Note: the PDK is modified. The flow below ran on IHP SG13G2 with a modified .lib file, in which the cells' delays, pin capacitances and power were randomly rescaled. The results are therefore not those of the original IHP SG13G2. The other PDK files (.lef, .gds, wire RC) are unchanged.

**src/rtl/sar_compare_ctrl_pkg.sv**
```systemverilog
// Shared types for the SAR compare controller.
// SAR_SAMPLE is only reached when SAR_SETTLE_EN is defined.
package sar_compare_ctrl_pkg;

  localparam int SAR_WIDTH_DEF = 8;

  typedef enum logic [1:0] {
    SAR_IDLE   = 2'd0,
    SAR_SEARCH = 2'd1,
    SAR_DONE   = 2'd2,
    SAR_SAMPLE = 2'd3
  } sar_state_t;

endpackage

```
**src/rtl/sar_compare_ctrl_mask_shifter.sv**
```systemverilog
// One-hot bit pointer for the SAR search.
// mask is 1<<k; last flags the pointer at bit 0.
module sar_mask_shifter #(
  parameter int WIDTH = 8
) (
  input  logic             clk,
  input  logic             rst_n,
  input  logic             load,
  input  logic             shift,
  output logic [WIDTH-1:0] mask,
  output logic             last
);

  localparam logic [WIDTH-1:0] TOP = {1'b1, {(WIDTH-1){1'b0}}};

  // Pointer parks at bit 0 instead of wrapping; load restarts it.
  always_ff @(posedge clk or negedge rst_n) begin
    if (!rst_n) begin
      mask <= TOP;
    end else if (load) begin
      mask <= TOP;
    end else if (shift && !last) begin
      mask <= mask >> 1;
    end
  end

  assign last = mask[0];

endmodule

```
**src/rtl/sar_compare_ctrl.sv**
```systemverilog
// Successive-approximation controller driving DataB of a comparator.
// Define SAR_SETTLE_EN for two-cycle (set/sample) trials.
module sar_compare_ctrl
  import sar_compare_ctrl_pkg::*;
#(
  parameter int WIDTH = SAR_WIDTH_DEF
) (
  input  logic             clk,
  input  logic             rst_n,
  input  logic             start,
  input  logic             AGEB,
  output logic [WIDTH-1:0] DataB,
  output logic [WIDTH-1:0] result,
  output logic             busy,
  output logic             done
);

  sar_state_t       state;
  logic [WIDTH-1:0] acc;
  logic [WIDTH-1:0] mask;
  logic [WIDTH-1:0] trial;
  logic             last;
  logic             load;
  logic             decide;

  assign trial = acc | mask;
  assign load  = (state == SAR_IDLE) && start;

`ifdef SAR_SETTLE_EN
  assign decide = (state == SAR_SAMPLE);
`else
  assign decide = (state == SAR_SEARCH);
`endif

  sar_mask_shifter #(
    .WIDTH(WIDTH)
  ) u_mask (
    .clk  (clk),
    .rst_n(rst_n),
    .load (load),
    .shift(decide),
    .mask (mask),
    .last (last)
  );

  always_ff @(posedge clk or negedge rst_n) begin
    if (!rst_n) begin
      state  <= SAR_IDLE;
      acc    <= '0;
      result <= '0;
      busy   <= 1'b0;
      done   <= 1'b0;
    end else begin
      unique case (state)
        SAR_IDLE: begin
          if (start) begin
            state <= SAR_SEARCH;
            acc   <= '0;
            busy  <= 1'b1;
          end
        end
`ifdef SAR_SETTLE_EN
        SAR_SEARCH: begin
          state <= SAR_SAMPLE;
        end
        SAR_SAMPLE: begin
          if (AGEB) acc <= trial;
          if (last) begin
            state  <= SAR_DONE;
            done   <= 1'b1;
            result <= AGEB ? trial : acc;
          end else begin
            state <= SAR_SEARCH;
          end
        end
`else
        SAR_SEARCH: begin
          if (AGEB) acc <= trial;
          if (last) begin
            state  <= SAR_DONE;
            done   <= 1'b1;
            result <= AGEB ? trial : acc;
          end
        end
`endif
        SAR_DONE: begin
          state <= SAR_IDLE;
          done  <= 1'b0;
          busy  <= 1'b0;
        end
        default: begin
          state <= SAR_IDLE;
        end
      endcase
    end
  end

  // Decoded from registered state only, so AGEB never loops back.
  always_comb begin
    DataB = result;
    unique case (state)
      SAR_SEARCH: DataB = trial;
      SAR_SAMPLE: DataB = trial;
      SAR_DONE:   DataB = acc;
      default:    DataB = result;
    endcase
  end

endmodule

```
**config.mk**
```make
export PLATFORM = ihp-sg13g2
export DESIGN_NAME = sar_compare_ctrl
export DESIGN_NICKNAME = d
export VERILOG_FILES = /design/src/rtl/sar_compare_ctrl_pkg.sv /design/src/rtl/sar_compare_ctrl_mask_shifter.sv /design/src/rtl/sar_compare_ctrl.sv
export SDC_FILE = /design/constraint.sdc
export NUM_CORES = 1
export LEC_CHECK = 0
export ABC_AREA = 1
export BUFFER_PORTS_ARGS = -buffer_cell sg13g2_buf_2
export CORE_MARGIN = 18
export CORE_UTILIZATION = 50
export DETAILED_ROUTE_END_ITERATION = 6
export HOLD_SLACK_MARGIN = 0.1
export LIB_FILES = /design/modified/sg13g2_stdcell_typ_1p20V_25C.lib
export PLACE_DENSITY = 0.72
export SLEW_MARGIN = 40
export SYNTH_ARGS = -nofsm -noshare
export SYNTH_HDL_FRONTEND = slang
export SYNTH_HIERARCHICAL = 1
export SYNTH_SLANG_ARGS = --single-unit
```
**constraint.sdc**
```tcl
create_clock -name clk -period 1.25 [get_ports clk]
set_input_delay 0.3125 -clock clk [delete_from_list [all_inputs] [get_ports clk]]
set_output_delay 0.3125 -clock clk [all_outputs]
set_load 0.02 [all_outputs]
```
**ihp-sg13g2_excerpts/config.mk**
```make
# Some lines of ihp-sg13g2/config.mk
# The design's config.mk overrides what is set with ?=.
export DONT_USE_CELLS += \
sg13g2_lgcp_1 \
sg13g2_sighold \
sg13g2_slgcp_1 \
sg13g2_dfrbp_2
export IO_PLACER_V ?= Metal2
export IO_PLACER_H ?= Metal3
export CORE_MARGIN ?= 17.5
export PLACE_DENSITY ?= 0.65
export MIN_ROUTING_LAYER    ?= Metal2
export MAX_ROUTING_LAYER    ?= Metal5
```
**ihp-sg13g2_excerpts/tech.lef**
```lef
# Some lines of ihp-sg13g2/lef/sg13g2_tech.lef
LAYER Metal1
  TYPE ROUTING ;
  DIRECTION HORIZONTAL ;
  PITCH 0.42 ;
  WIDTH 0.16 ;
END Metal1
LAYER Metal2
  TYPE ROUTING ;
  DIRECTION VERTICAL ;
  PITCH 0.48 ;
  WIDTH 0.20 ;
END Metal2
LAYER Metal3
  TYPE ROUTING ;
  DIRECTION HORIZONTAL ;
  PITCH 0.42 ;
  WIDTH 0.20 ;
END Metal3
LAYER Metal4
  TYPE ROUTING ;
  DIRECTION VERTICAL ;
  PITCH 0.48 ;
  WIDTH 0.20 ;
END Metal4
LAYER Metal5
  TYPE ROUTING ;
  DIRECTION HORIZONTAL ;
  PITCH 0.42 ;
  WIDTH 0.20 ;
END Metal5
# Some lines of ihp-sg13g2/lef/sg13g2_stdcell.lef
SITE CoreSite
  CLASS CORE ;
  SIZE 0.48 BY 3.78 ;
END CoreSite
```
**ihp-sg13g2_excerpts/setRC.tcl**
```tcl
# Some lines of ihp-sg13g2/setRC.tcl
# kohm/um and pF/um, for estimates until the routed wires are extracted.
set_layer_rc -layer Metal2 -resistance 2.53519E-03 -capacitance 1.69121E-04
set_layer_rc -layer Metal3 -resistance 1.54329E-03 -capacitance 1.82832E-04
set_layer_rc -layer Metal4 -resistance 6.31424E-04 -capacitance 1.66454E-04
set_layer_rc -layer Metal5 -resistance 6.84051E-04 -capacitance 8.57431E-05
set_wire_rc -signal -resistance 2.07259E-03 -capacitance 1.73072E-04
set_wire_rc -clock -resistance 2.48603E-03 -capacitance 1.44812E-04
```
**ihp-sg13g2_excerpts/modified/cells.lib**
```liberty
/* modified .lib: these are not the original PDK's values */
/* An excerpt, not the whole library; the values are the modified ones that the flow read. Cells:
   for some kinds of gate, the type with the most total area after synthesis. Some cells of the
   worst setup path after synthesis are included. Delay tables are given for some arcs of that path,
   cut to the rows and columns near its slews and loads. Further tables are examples, with their
   first few index points only. Other cells, attributes and tables are omitted. */
/* /design/modified/sg13g2_stdcell_typ_1p20V_25C.lib (modified) */
library (sg13g2_stdcell_typ_1p20V_25C) {
  delay_model : table_lookup;
  capacitive_load_unit (1,pf);
  leakage_power_unit : "1pW";
  time_unit : "1ns";
  voltage_unit : "1V";
  nom_voltage : 1.2;
  power_lut_template (POWER_7x7ds1) {
    variable_1 : input_transition_time;
    variable_2 : total_output_net_capacitance;
  }
  lu_table_template (TIMING_DELAY_7x7ds1) {
    variable_1 : input_net_transition;
    variable_2 : total_output_net_capacitance;
  }
  power_lut_template (passive_POWER_7x1ds1) {
    variable_1 : input_transition_time;
  }
  cell (sg13g2_and2_1) {
    area : 9.072;
    cell_leakage_power : 89.4465;
    pin (X) {
      direction : "output";
      function : "(A*B)";
      timing () {
        related_pin : "A";
        timing_sense : positive_unate;
        timing_type : combinational;
        cell_rise (TIMING_DELAY_7x7ds1) {
          index_1 ("0.0186, 0.0966");
          index_2 ("0.001, 0.0234");
          values ( \
            "0.0643086, 0.13103", \
            "0.0955326, 0.163198" \
          );
        }
      }
    }
    pin (A) {
      direction : "input";
      capacitance : 0.00244086;
    }
    pin (B) {
      direction : "input";
      capacitance : 0.00243468;
    }
  }
  cell (sg13g2_buf_8) {
    area : 23.5872;
    cell_leakage_power : 484.883;
    pin (X) {
      direction : "output";
      function : "A";
      timing () {
        related_pin : "A";
        timing_sense : positive_unate;
        timing_type : combinational;
        cell_rise (TIMING_DELAY_7x7ds1) {
          index_1 ("0.0966, 0.174");
          index_2 ("0.001, 0.1872");
          values ( \
            "0.0889946, 0.15931", \
            "0.112362, 0.184543" \
          );
        }
      }
    }
    pin (A) {
      direction : "input";
      capacitance : 0.00950802;
    }
  }
  cell (sg13g2_dfrbpq_1) {
    area : 48.9888;
    cell_leakage_power : 321.625;
    pin (Q) {
      direction : "output";
      function : "IQ";
      timing () {
        related_pin : "CLK";
        timing_sense : non_unate;
        timing_type : rising_edge;
        cell_fall (TIMING_DELAY_7x7ds1) {
          index_1 ("0.0186, 0.0966, 0.174");
          index_2 ("0.001, 0.0234, 0.039");
          values ( \
            "0.154285, 0.209118, 0.243731", \
            "0.191894, 0.246853, 0.281603", \
            "0.217177, 0.272107, 0.306819" \
          );
        }
      }
    }
    pin (CLK) {
      direction : "input";
      capacitance : 0.00265889;
      internal_power () {
        rise_power (passive_POWER_7x1ds1) {
          index_1 ("0.0186, 0.0966");
          values ( \
            "0.0138085, 0.0133256" \
          );
        }
      }
    }
    pin (D) {
      direction : "input";
      capacitance : 0.00136284;
    }
    pin (RESET_B) {
      direction : "input";
      capacitance : 0.00488319;
    }
    ff (IQ,IQN) {
      clear : "RESET_B'";
      clocked_on : "CLK";
      next_state : "D";
    }
  }
  cell (sg13g2_inv_1) {
    area : 5.4432;
    cell_leakage_power : 43.4722;
    pin (Y) {
      direction : "output";
      function : "!(A)";
    }
    pin (A) {
      direction : "input";
      capacitance : 0.00295347;
    }
  }
  cell (sg13g2_inv_2) {
    area : 7.2576;
    pin (Y) {
      direction : "output";
      function : "!(A)";
      timing () {
        related_pin : "A";
        timing_sense : negative_unate;
        timing_type : combinational;
        cell_rise (TIMING_DELAY_7x7ds1) {
          index_1 ("0.0186, 0.0966");
          index_2 ("0.001, 0.0468");
          values ( \
            "0.0237828, 0.112122", \
            "0.0447725, 0.168532" \
          );
        }
      }
    }
    pin (A) {
      direction : "input";
      capacitance : 0.00584513;
    }
  }
  cell (sg13g2_nand2_1) {
    area : 7.2576;
    cell_leakage_power : 47.9349;
    pin (Y) {
      direction : "output";
      function : "!(A*B)";
      internal_power () {
        related_pin : "B";
        rise_power (POWER_7x7ds1) {
          index_1 ("0.0186, 0.0966, 0.174");
          index_2 ("0.001, 0.0234, 0.039");
          values ( \
            "0.00274295, 0.00295042, 0.00291571", \
            "0.00252844, 0.002759, 0.00276631", \
            "0.00269203, 0.00267228, 0.00272446" \
          );
        }
      }
    }
    pin (A) {
      direction : "input";
      capacitance : 0.00323224;
    }
    pin (B) {
      direction : "input";
      capacitance : 0.00333549;
    }
  }
  cell (sg13g2_nand3_1) {
    area : 9.072;
    pin (Y) {
      direction : "output";
      function : "!(A*B*C)";
      timing () {
        related_pin : "A";
        timing_sense : negative_unate;
        timing_type : combinational;
        cell_fall (TIMING_DELAY_7x7ds1) {
          index_1 ("0.0186, 0.0966");
          index_2 ("0.001, 0.0234, 0.039");
          values ( \
            "0.0527155, 0.216292, 0.327967", \
            "0.0833047, 0.260497, 0.372809" \
          );
        }
      }
    }
    pin (A) {
      direction : "input";
      capacitance : 0.00322534;
    }
    pin (B) {
      direction : "input";
      capacitance : 0.00337063;
    }
    pin (C) {
      direction : "input";
      capacitance : 0.00333667;
    }
  }
  cell (sg13g2_nor2_1) {
    area : 7.2576;
    cell_leakage_power : 38.974;
    pin (Y) {
      direction : "output";
      function : "!(A+B)";
      internal_power () {
        related_pin : "B";
        rise_power (POWER_7x7ds1) {
          index_1 ("0.0186, 0.0966");
          index_2 ("0.001, 0.0234, 0.039");
          values ( \
            "0.00319907, 0.00379743, 0.00380102", \
            "0.00307961, 0.00343467, 0.00348554" \
          );
        }
      }
    }
    pin (A) {
      direction : "input";
      capacitance : 0.00304068;
    }
    pin (B) {
      direction : "input";
      capacitance : 0.00291906;
    }
  }
  cell (sg13g2_nor2_2) {
    area : 10.8864;
    pin (Y) {
      direction : "output";
      function : "!(A+B)";
      timing () {
        related_pin : "B";
        timing_sense : negative_unate;
        timing_type : combinational;
        cell_rise (TIMING_DELAY_7x7ds1) {
          index_1 ("0.0186, 0.0966");
          index_2 ("0.0234, 0.039");
          values ( \
            "0.106269, 0.155123", \
            "0.142569, 0.19252" \
          );
        }
      }
    }
    pin (A) {
      direction : "input";
      capacitance : 0.00580332;
    }
    pin (B) {
      direction : "input";
      capacitance : 0.00560432;
    }
  }
  cell (sg13g2_o21ai_1) {
    area : 9.072;
    cell_leakage_power : 86.1152;
    pin (Y) {
      direction : "output";
      function : "!((A1+A2)*B1)";
      timing () {
        related_pin : "A1";
        timing_sense : negative_unate;
        timing_type : combinational;
        cell_rise (TIMING_DELAY_7x7ds1) {
          index_1 ("0.0186, 0.0966, 0.174");
          index_2 ("0.001, 0.0234");
          values ( \
            "0.100262, 0.33544", \
            "0.143022, 0.384048", \
            "0.170826, 0.425647" \
          );
        }
      }
    }
    pin (A1) {
      direction : "input";
      capacitance : 0.00357384;
    }
    pin (A2) {
      direction : "input";
      capacitance : 0.00354104;
    }
    pin (B1) {
      direction : "input";
      capacitance : 0.00340221;
    }
  }
}
```
(results with the modified .lib)
---- Use of the excerpt's cells after synthesis ----
cells by type
  library cell                  count  total area (um^2)
  dfrbpq_1                      28     1371.7
  nand2_1                       77     558.8
  nor2_1                        40     290.3
  inv_1                         23     125.2
  nand3_1                       8      72.6
  nor2_2                        3      32.7
  buf_8                         1      23.6
  o21ai_1                       2      18.1
  inv_2                         2      14.5
  and2_1                        1      9.1
  types not in the excerpt (8)  14     143.3
  all cells                     199    2659.9

---- Worst setup path after synthesis, arc by arc ----
OpenSTA, ideal clock, no wires.
launch
  path type ............................... reg-to-output
  clock arrival at the launching flip-flop .. 0.0000 ns
arcs
  library cell  arc       edge in and out  input slew (ns)  load (pF)  cell delay (ns)
  dfrbpq_1      CLK to Q  rise to fall     0.0000           0.0198     0.1914
  nor2_2        B to Y    fall to rise     0.0685           0.0276     0.1429
  buf_8         A to X    rise to rise     0.1433           0.0381     0.1173
  nor2_2        B to Y    rise to fall     0.0358           0.0057     0.0329
  inv_2         A to Y    fall to rise     0.0305           0.0033     0.0316
  nand3_1       A to Y    rise to fall     0.0223           0.0200     0.1934
at the end point
  arrival time ............................ 0.7096 ns
  required time ........................... 0.9375 ns
  path slack .............................. 0.2279 ns

(results with the modified .lib)
==> results_dict.tcl <==
set metrics [dict create \
    status "complete, no violations" \
    cts_tree "built" \
    clkLatencyLatePin_ns 0.18 \
    die_y_um 109 \
    cp-end-kind "primary output" \
    cts_root_buf "buf_4" \
    synthDominantCellAreaShare_pct 51.6 \
    synth_area_leaders "dfrbpq_1 52%, nand2_1 21%, nor2_1 11%" \
    yosys-top-cells-count "77 x nand2_1, 40 x nor2_1, 28 x dfrbpq_1" \
    relSlewSlack_pct 91.7 \
    finalClockSkew_ns 0.00335 \
    layout.nets 245 \
    viasPerCell 5.22 \
    combPwrFrac_pct 40.9 \
    core_area_sq_um 5210 \
    cap_violations 0 \
    syn-cell-area_sq_um 2660 \
    p_leak_nw 118 \
    clockBufferDepth 2 \
    gp_congestion 0.475 \
    port_buffers 21 \
    grt.overflow.total 0 \
    synth_area_leader_cell "dfrbpq_1" \
    period_minus_slack_ns 1.22 \
    hp-class "flop to flop" \
    synthCells 199 \
    row_count 19 \
    switching_power_mw 1.45 \
    hold_buffers 0 \
    grtUsageTotal_pct 5.50 \
    finalNonFillerCells 239 \
    p_per_area_nw_per_um2 1530 \
    synth_nets 203 \
    ys.flop_type "dfrbpq_1" \
    fillers 288 \
    startpoint_type "flop" \
    htree_num_levels 2 \
    cp.required_ns 0.94 \
    multi_input_area_sq_um 1090 \
    drive_gt1_share_pct 23.8 \
    ant_nets 0 \
    synth_cell_types 18 \
    setup_viol 0 \
    yosysSeqAreaShare_pct 51.6 \
    dp_cells 229 \
    internal-power_mw 3.22 \
    clock_power_share_pct 6.3 \
    area_growth_pct 15.2 \
    synth_most_common_cell "nand2_1" \
    hold_slack_ns 0.320 \
    fin_crit_sh_pct 97.9 \
    die_x_um 109 \
    clk_pin_slew_ns 0.04 \
    worst_pin_slew_ns 0.209 \
    wirelength_mm 4.41 \
    clock-sinks 28 \
    hpwl_mm 3.40 \
    yosys_warnings 4 \
    rsz0062_at_grt "yes" \
    seqPwrFrac_pct 52.8 \
    grt_max_degree 9 \
    wl_metal2_mm 2.34 \
    fin_setup_tns_ns 0 \
    die_area_sq_um 11900 \
    synth_seq_cells 28 \
    start_util_pct 51.1 \
    n_antenna_cell 0 \
    path_class "flop to primary output" \
    drv_fanout 0 \
    pin_count 22 \
    grt_antenna_before_repair 0 \
    slew_violations 0 \
    grt_pass1_vias 1246 \
    wl_metal4_um 117 \
    wl_per_cell_um 18.5 \
    avgSynthCellArea_sq_um 13.4 \
    dp_slack_ns 0.160 \
    dr.pass1.iters 4 \
    setup_ws_ns 0.0260 \
    drc 0 \
    drt_iter0_markers 76 \
    seqCellArea_sq_um 1380 \
    hold_viol 0 \
    well_tap_count 0 \
    arrival_ns 0.91 \
    peakVddDrop_uv 26700 \
    dr_wl_metal3_mm 1.96 \
    num_vias 1248 \
    grt_pass1_wl_mm 7.43 \
    fmax_mhz 817 \
    path_max_fanout 6 \
    p_sw_share_pct 31.1 \
    cts_made_buffers 5 \
]
==> flip-flops by register name, summed over array words and instances, names as in the netlist <==
register	cells
acc	8
done	1
busy	1
result	8
u_mask/mask	8
state	2
==> cells by family (layout without fill, tap and decap cells) <==
logic type	Yosys count	after routing	share of synthesized area, %
DFF	28	28	51.6
AOI/OAI and AO/OA	2	2	0.682
and+or+nand+nor	137	137	39.4
buffers and inverters	32	72	8.39
==> cell type report <==
type	instances	area share (%)
timing repair buffer	40	11.5
inverter	27	5.51
sequential	28	44.9
clock buffer	5	2.37
multi-input combinational	139	35.7
==> layout by cell type, fill, tap and decap left out, types with 2 or more instances in the layout <==
cell,instances
nor2_1,35
nand2_2,5
dfrbpq_2,2
inv_4,2
buf_1,13
buf_4,5
buf_2,26
o21ai_1,2
nand3_1,8
nor2_2,8
inv_2,6
nand2_1,76
inv_1,19
dfrbpq_1,26
==> per-layer routing <==
metal   part of all wire, %  vias to the layer above  global-route usage (%)
Metal2                   53                      525                    14.2
Metal4                  2.7                        0                       0
Metal5                    0                        -                       0
Metal1                    -                      694                       -
Metal3                   44                       29                    8.59
==> repair_timing <==
action                                  in CTS  in global routing
pin swaps                                    1                  2
endpoints found under the setup margin       7                  8
gates resized for setup                      5                 14
setup buffers                                4                  1
==> stage by stage <==
step                cell area [sq um]  power (mW)  util, %
floorplan                        2660        3.75        -
global placement                 2890        4.24     55.6
detailed placement               2890        4.26     55.6
CTS                              3020        4.63     57.9
global route                     3060        4.97     58.9
finish                           3060        4.68     58.9
==> worst max-delay path: stages (launching register included) <==
cell,delay [ns]
dfrbpq_2,0.19
nor2_2,0.14
buf_2,0.13
nor2_2,0.03
inv_1,0.04
nand3_1,0.08
buf_2,0.11
==> power by group through the flow <==
stage	Sequential, mW	Clock (mW)	Combinational (mW)
6_report	2.47	0.296	1.91
5_1_grt	2.51	0.335	2.12
4_1_cts	2.46	0.307	1.85
3_5_place_dp	2.49	0	1.78
3_3_place_gp	2.48	0	1.76
2_1_floorplan	2.52	0	1.22
==> final timing paths <==
| path | slack [ns] | from | end | cells after the start |
|---|---|---|---|---|
| worst max-delay path | 0.03 | state[0] | DataB[0] | 6 |
| max in group asynchronous | 0.63 | rst_n | u_mask/mask[2] | 2 |
| worst max register to register | 0.16 | state[0] | u_mask/mask[4] | 9 |
| min in group asynchronous | 0.35 | rst_n | acc[6] | 1 |
| worst min-delay path | 0.32 | done | done | 2 |
| worst min register to register | 0.32 | done | done | 2 |
Power figures use the tool's default switching activity.
